## src/rtl/key_expansion_ctrl.sv

```systemverilog
// AES-128 key schedule sequencer: drives a single-round subkey generator one round
// at a time and collects the 11 round keys into a store with a registered read port.
module key_expansion_ctrl #(
    parameter int KEY_LEN    = 128,
    parameter int WORD_LEN   = 32,
    parameter int NUM_ROUNDS = 10,
    parameter int TIMEOUT    = 64
) (
    input  logic                clk,
    input  logic                reset,
    input  logic [KEY_LEN-1:0]  key_in,
    input  logic                key_valid,
    output logic                busy,
    output logic                done,
    output logic                keys_ready,
    output logic                error,
    output logic [KEY_LEN-1:0]  sk_data_out,
    output logic [WORD_LEN-1:0] sk_rcon,
    output logic                sk_valid_out,
    input  logic [KEY_LEN-1:0]  sk_data_in,
    input  logic                sk_valid_in,
    input  logic [3:0]          rd_addr,
    output logic [KEY_LEN-1:0]  rd_key
);

    localparam logic [2:0] S_IDLE  = 3'd0;
    localparam logic [2:0] S_ISSUE = 3'd1;
    localparam logic [2:0] S_WAIT  = 3'd2;
    localparam logic [2:0] S_DONE  = 3'd3;
    localparam logic [2:0] S_ERR   = 3'd4;

    localparam int TW = $clog2(TIMEOUT + 1);

    logic [2:0]         state;
    logic [3:0]         round;
    logic [TW-1:0]      timer;
    logic [KEY_LEN-1:0] store [NUM_ROUNDS+1];

    function automatic logic [7:0] rc(input logic [3:0] r);
        case (r)
            4'd1:    rc = 8'h01;
            4'd2:    rc = 8'h02;
            4'd3:    rc = 8'h04;
            4'd4:    rc = 8'h08;
            4'd5:    rc = 8'h10;
            4'd6:    rc = 8'h20;
            4'd7:    rc = 8'h40;
            4'd8:    rc = 8'h80;
            4'd9:    rc = 8'h1b;
            4'd10:   rc = 8'h36;
            default: rc = 8'h00;
        endcase
    endfunction

    assign sk_valid_out = (state == S_ISSUE);
    assign done         = (state == S_DONE);
    assign error        = (state == S_ERR);
    assign busy         = (state == S_ISSUE) || (state == S_WAIT) || (state == S_DONE);

    always_ff @(posedge clk) begin
        if (reset) begin
            state       <= S_IDLE;
            round       <= '0;
            timer       <= '0;
            keys_ready  <= 1'b0;
            sk_data_out <= '0;
            sk_rcon     <= '0;
            rd_key      <= '0;
            for (int i = 0; i <= NUM_ROUNDS; i++) store[i] <= '0;
        end else begin
            // Read sees the pre-write value when the same entry is written this cycle.
            rd_key <= (rd_addr <= 4'(NUM_ROUNDS)) ? store[rd_addr] : '0;
            case (state)
                S_IDLE, S_ERR: begin
                    if (key_valid) begin
                        store[0]    <= key_in;
                        round       <= 4'd1;
                        keys_ready  <= 1'b0;
                        sk_data_out <= key_in;
                        sk_rcon     <= {rc(4'd1), {(WORD_LEN-8){1'b0}}};
                        state       <= S_ISSUE;
                    end
                end
                S_ISSUE: begin
                    timer <= '0;
                    state <= S_WAIT;
                end
                S_WAIT: begin
                    timer <= timer + TW'(1);
                    // A result arriving on the last allowed cycle beats the timeout.
                    if (sk_valid_in) begin
                        store[round] <= sk_data_in;
                        if (round == 4'(NUM_ROUNDS)) begin
                            state <= S_DONE;
                        end else begin
                            round       <= round + 4'd1;
                            sk_data_out <= sk_data_in;
                            sk_rcon     <= {rc(round + 4'd1), {(WORD_LEN-8){1'b0}}};
                            state       <= S_ISSUE;
                        end
                    end else if (timer == TW'(TIMEOUT - 1)) begin
                        state <= S_ERR;
                    end
                end
                S_DONE: begin
                    keys_ready <= 1'b1;
                    state      <= S_IDLE;
                end
                default: state <= S_IDLE;
            endcase
        end
    end

endmodule

```

## config.mk

```make
export PLATFORM = asap7
export DESIGN_NAME = key_expansion_ctrl
export DESIGN_NICKNAME = d
export VERILOG_FILES = /design/src/rtl/key_expansion_ctrl.sv
export SDC_FILE = /design/constraint.sdc
export NUM_CORES = 2
export LEC_CHECK = 0
export BUFFER_PORTS_ARGS = -buffer_cell BUFx2_ASAP7_75t_R
export CAP_MARGIN = 30
export CORE_UTILIZATION = 50
export CORNER = TC
export CTS_BUF_LIST = BUFx4_ASAP7_75t_R BUFx8_ASAP7_75t_R
export CTS_CLUSTER_SIZE = 28
export DETAILED_ROUTE_END_ITERATION = 6
export HOLD_SLACK_MARGIN = 5.0
export PLACE_DENSITY = 0.81
export SKIP_LAST_GASP = 1
export SYNTH_ARGS = -nofsm -noshare
export SYNTH_HDL_FRONTEND = slang
export SYNTH_SLANG_ARGS = --single-unit
```

## constraint.sdc

```tcl
# times in ps, capacitances in fF
create_clock -name clk -period 950 [get_ports clk]
set_clock_uncertainty 5 [all_clocks]
set_input_delay 47.5 -clock clk [delete_from_list [all_inputs] [get_ports clk]]
set_output_delay 47.5 -clock clk [all_outputs]
set_load 2 [all_outputs]
```

After elaboration in Yosys (flattened, before gate mapping) --
Memory sizes are Yosys's and may differ from the RTL's. A register that Yosys moved wholly into a read port is not among the register bits. Cells that the tools add are included. W data, S select, Z words.
Storage, ports and cells: register bits after elaboration 175, bits in latches 0, bits in writable memories 1408, memory bits (read-only) 128, input bits 264, output and inout bits 293, word-level logic and storage cells 69, memories 2
Cells by class: $add $sub $neg 2, $mul 0, div/mod/pow operators 0, magnitude comparators 1, equality and inequality tests 10, shift operators 0, muxes and demuxes 34, bitwise logic cells 2, reductions and logical operators 12
Memories:
- store | words 11, width 128, read ports 1, clocked after Yosys merged registers in 1, wr ports 11, line 37 | logic [KEY_LEN-1:0] store [NUM_ROUNDS+1];
- (name not given) | words 16, width 8, read ports 1, clocked after Yosys merged registers in 0, wr ports 0, line 40 | case (r)
Operators with widths (number):
- $mux W128 | 5
- $pmux W128 S2 | 1
- $reduce_or A128 Y1 | 1
- $mux W32 | 3
- $pmux W32 S2 | 1
- $mux W4 | 4
- $pmux W7 S2 | 1
- $mux W1 | 12
- $mux W3 | 3
- $pmux W3 S3 | 1
- $pmux W4 S2 | 1
- $add A7 B1 Y7 const B | 1
- $eq A7 B6 Y1 const B | 1
- $eq A3 B2 Y1 const B | 2
- $ne A2 B2 Y1 const B | 3
- $reduce_bool A2 Y1 | 3
- $add A4 B1 Y4 const B | 1
- $eq A4 B4 Y1 const B | 1
- $le A4 B4 Y1 const B | 1
- $reduce_and A2 Y1 | 2
- $reduce_and A4 Y1 | 1
- $reduce_or A2 Y1 | 2
- $eq A3 B1 Y1 const B | 1
- $eq A3 B3 Y1 const B | 1
- other kinds (7) | 8

Depth between registers and ports, before layout --
depth in word-level cells 7, mapped depth 10, gate-level depth less buffers 5

Least setup slack after synthesis --
OpenSTA, ideal clock, no wires.
path type reg2reg, from reg state[2], to mem store[12][107], library setup time 18.0 ps, arrival 328.6 ps, required time 927.0 ps, path slack 598.4 ps, stages on the path, launching flop included 11, buffers on the path 5, clock period less this slack 351.6 ps, path through DFFHQNx1 -> BUFx6f -> AND2x4 -> AND4x1 -> BUFx3 -> BUFx4f -> BUFx2 -> AO22x2 -> BUFx2 -> OR3x1 -> OA21x2
RTL lines:
- from (decl) | line 34 | logic [2:0] state;
- from (signal assigned) | line 62 | state <= S_IDLE;
- from (signal assigned) | line 81 | state <= S_ISSUE;
- from (signal assigned) | line 86 | state <= S_WAIT;
- to (decl) | line 37

==> results.cfg <==
[outcome]
status = finished with violations
failed_checks = slew limit

[flow_run]
drv_cap = 0

[global_route]
top_usage_layer = M2
grt_max_degree = 180
grt_pass1_vias = 116000
grt_remaining_overflow = 0
grt_first_pass_wirelength_mm = 67.5
use_m2_pct = 34.6
use_m4_pct = 3.90
gr-usage-all-layers_pct = 14.7
gr-usage-m3_pct = 30.3

[drt]
antenna_left = 0
dr.pass1.iters = 6
vias = 133000
drt_iter0_markers = 3483
m3_length_mm = 22.4
totalWireLength_mm = 46.3
avgRoutedWirePerCell_microns = 3.01
avgViaCountPerCell = 8.64
m4_length_mm = 7.68
drc = 0
wl_m2_mm = 15.0

[clock_tree]
clkTransAtPathRegs_ps = 15
clk_latency_ps = 131
clockBufferDepth = 4
cts_tree = done
root_buffer = BUFx8
cts.sinks = 2327
numCtsBuffers = 286
cts_htree_levels = 5
cts_setup_buffers = 0

[synth]
synth_largest_area_cell = DFFHQNx1
synth_area_leaders = DFFHQNx1 40%, OA211x2 8.9%, AO21x1 7.2%
synth_warnings = 1
syn_area_sq_mm = 0.00169
syn_inst = 14000
synth_cell_types = 34
syn_avg_cell_area_sq_um = 0.121
yosysTopAreaCellShare_pct = 40.1
seq_area_frac_synth_pct = 40.1
synth.ff_latch_count = 2327

[placement]
place_hpwl_mm = 23.7
numPortBuffers = 532
gp_congestion = 0.561

[critical_path]
end_kind = flop
crit_arrival_ps = 830
path_cells = INVx4 > AND4x1 > AND3x1 > BUFx10 > AOI211x1 > AO21x1 > BUFx2
max_stage_delay_ps = 124
cp_num_buf_inv = 3
setup.worst_path.start_class = flop
cp_top_family = simple AND/OR/NAND/NOR gates
critPathSlowestCell = AND4x1
crit_type = flop to flop
critPathRequiredTime_ps = 1068
cp_max_fo = 96

[layout]
fillers = 16300
nets = 14800
syn_to_final_growth_pct = 7.74
diodes = 0
layout_common_cells = 2327 x DFFHQNx1, 1688 x INVx1, 1544 x BUFx2, 1382 x AO21x1, 1286 x OA211x2
drive_above_1_share_pct = 33.7
final_common_cell = DFFHQNx1

[sta]
finalCritPeriodShare_pct = 74.9
worst_pin_slew_ps = 416
hold_viol = 0
slew_viol_final = 295
worst_slew_margin_rel_pct = -30.0
holdWs_ps = 24.7
setup_violations = 0
finalSetupTns_ps = 0
rsz0062_at_grt = no
fmax_ghz = 1.40
fin_crit_ps = 712

[die]
ios = 557
initial_utilization_pct = 50.2
die_w_microns = 60.2
core.rowCount = 215
dieArea_sq_mm = 0.00362
die_h_microns = 60.2
core_sq_mm = 0.00337

[power_and_ir_drop]
ir_drop_mv = 1.63
internal-power_mw = 4.95
powerDensity_mw_per_mm2 = 3670
combPwrFrac_pct = 15.9
switching_share_pct = 26.0
p_clk_share_pct = 37.5
p_leak_nw = 1740
p_switching_mw = 1.74
seqPwrFrac_pct = 46.6
power_mw = 6.69

[worst_hold_path]
holdCritPathClass = primary input to flop
[cell families after synthesis]
family / share of synthesized area (%)
AO/OA/AOI/OAI: 28.1
AND/OR/NAND/NOR: 20.9
buffers and inverters: 10.9
flip-flops: 40.1
XOR/XNOR: 0.00948
other: 0.00259
[stage by stage]
stage / util [%] / cells / setup slack, ps / area [sq um]
floorplan: - / 14000 / 598 / 1690
global placement: 49.3 / 13900 / 315 / 1660
detailed placement: 49.4 / 13900 / 314 / 1670
CTS: 53.8 / 15400 / 302 / 1810
global route: 54.0 / 15400 / 241 / 1820
finish: 54.0 / 15400 / 238 / 1820
[power groups by stage]
stage               clock network (mW)  logic (mW)  registers, mW
CTS                               2.50        1.03           3.12
floorplan                            0       0.786           3.20
global route                      2.60        1.10           3.12
detailed placement                   0       0.940           3.21
finish                            2.51        1.06           3.12
global placement                     0       0.934           3.21
[worst paths after layout]
check / startpoint / endpoint / slack [ps] / cells after the start
setup / recovery: state[1] / store[3][29] / 238 / 7
hold / removal: key_in[54] / store[7][54] / 25 / 5
setup reg to reg: state[1] / store[3][29] / 238 / 7
hold reg to reg: store[14][55] / store[14][55] / 61 / 2
[layout make-up]
class | count | area, sq um | area share [%]
Sequential cell | 2327 | 679 | 37.2
Inverter | 1694 | 74.4 | 4.08
Multi-Input combinational cell | 8467 | 828 | 45.5
Tap cell | 647 | 18.9 | 1.04
Clock inverter | 46 | 3.62 | 0.198
Timing Repair Buffer | 1765 | 147 | 8.08
Tie cell | 24 | 1.05 | 0.0576
Clock buffer | 444 | 70.5 | 3.87
[state kept, by name (all words and copies together), names as in the netlist]
register / count
sk_data_out: 128
round: 4
timer: 7
rd_key: 128
keys_ready: 1
store: 2048
sk_rcon: 8
state: 3
[cell usage after synthesis (all sizes together)]
cell type,count
XOR2,1
AO221,1
OA21,1183
AO33,1
NAND3,3
NAND2,1285
DFFHQN,2327
AO22,128
AOI21,9
OA211,1286
OR2,133
AND3,1007
OR3,900
AOI211,130
AND5,4
OA31,1
INV,1694
AND4,6
OAI22,127
OR4,13
BUF,1487
AO21,1383
NOR2,661
OAI21,189
AND2,9
OR5,7
TIELO,1
[tightest hold or removal path: stages]
cell    delay (ps)
BUFx2           15
BUFx2           17
BUFx2           18
AO22x2          36
OA21x2          33
[per-layer routing]
| metal | vias up | part of all wire [%] |
|---|---|---|
| M6 | 0 | 0.013 |
| M3 | 12100 | 48 |
| M1 | 48200 | - |
| M2 | 71500 | 32 |
| M7 | - | 0 |
| M4 | 1240 | 17 |
| M5 | 6 | 2.8 |
[what timing repair did]
action                     CTS  global route
hold endpoints to repair  2168             0
hold buffers              1017             0
resized for setup            0             0
Power figures use the tool's default switching activity.
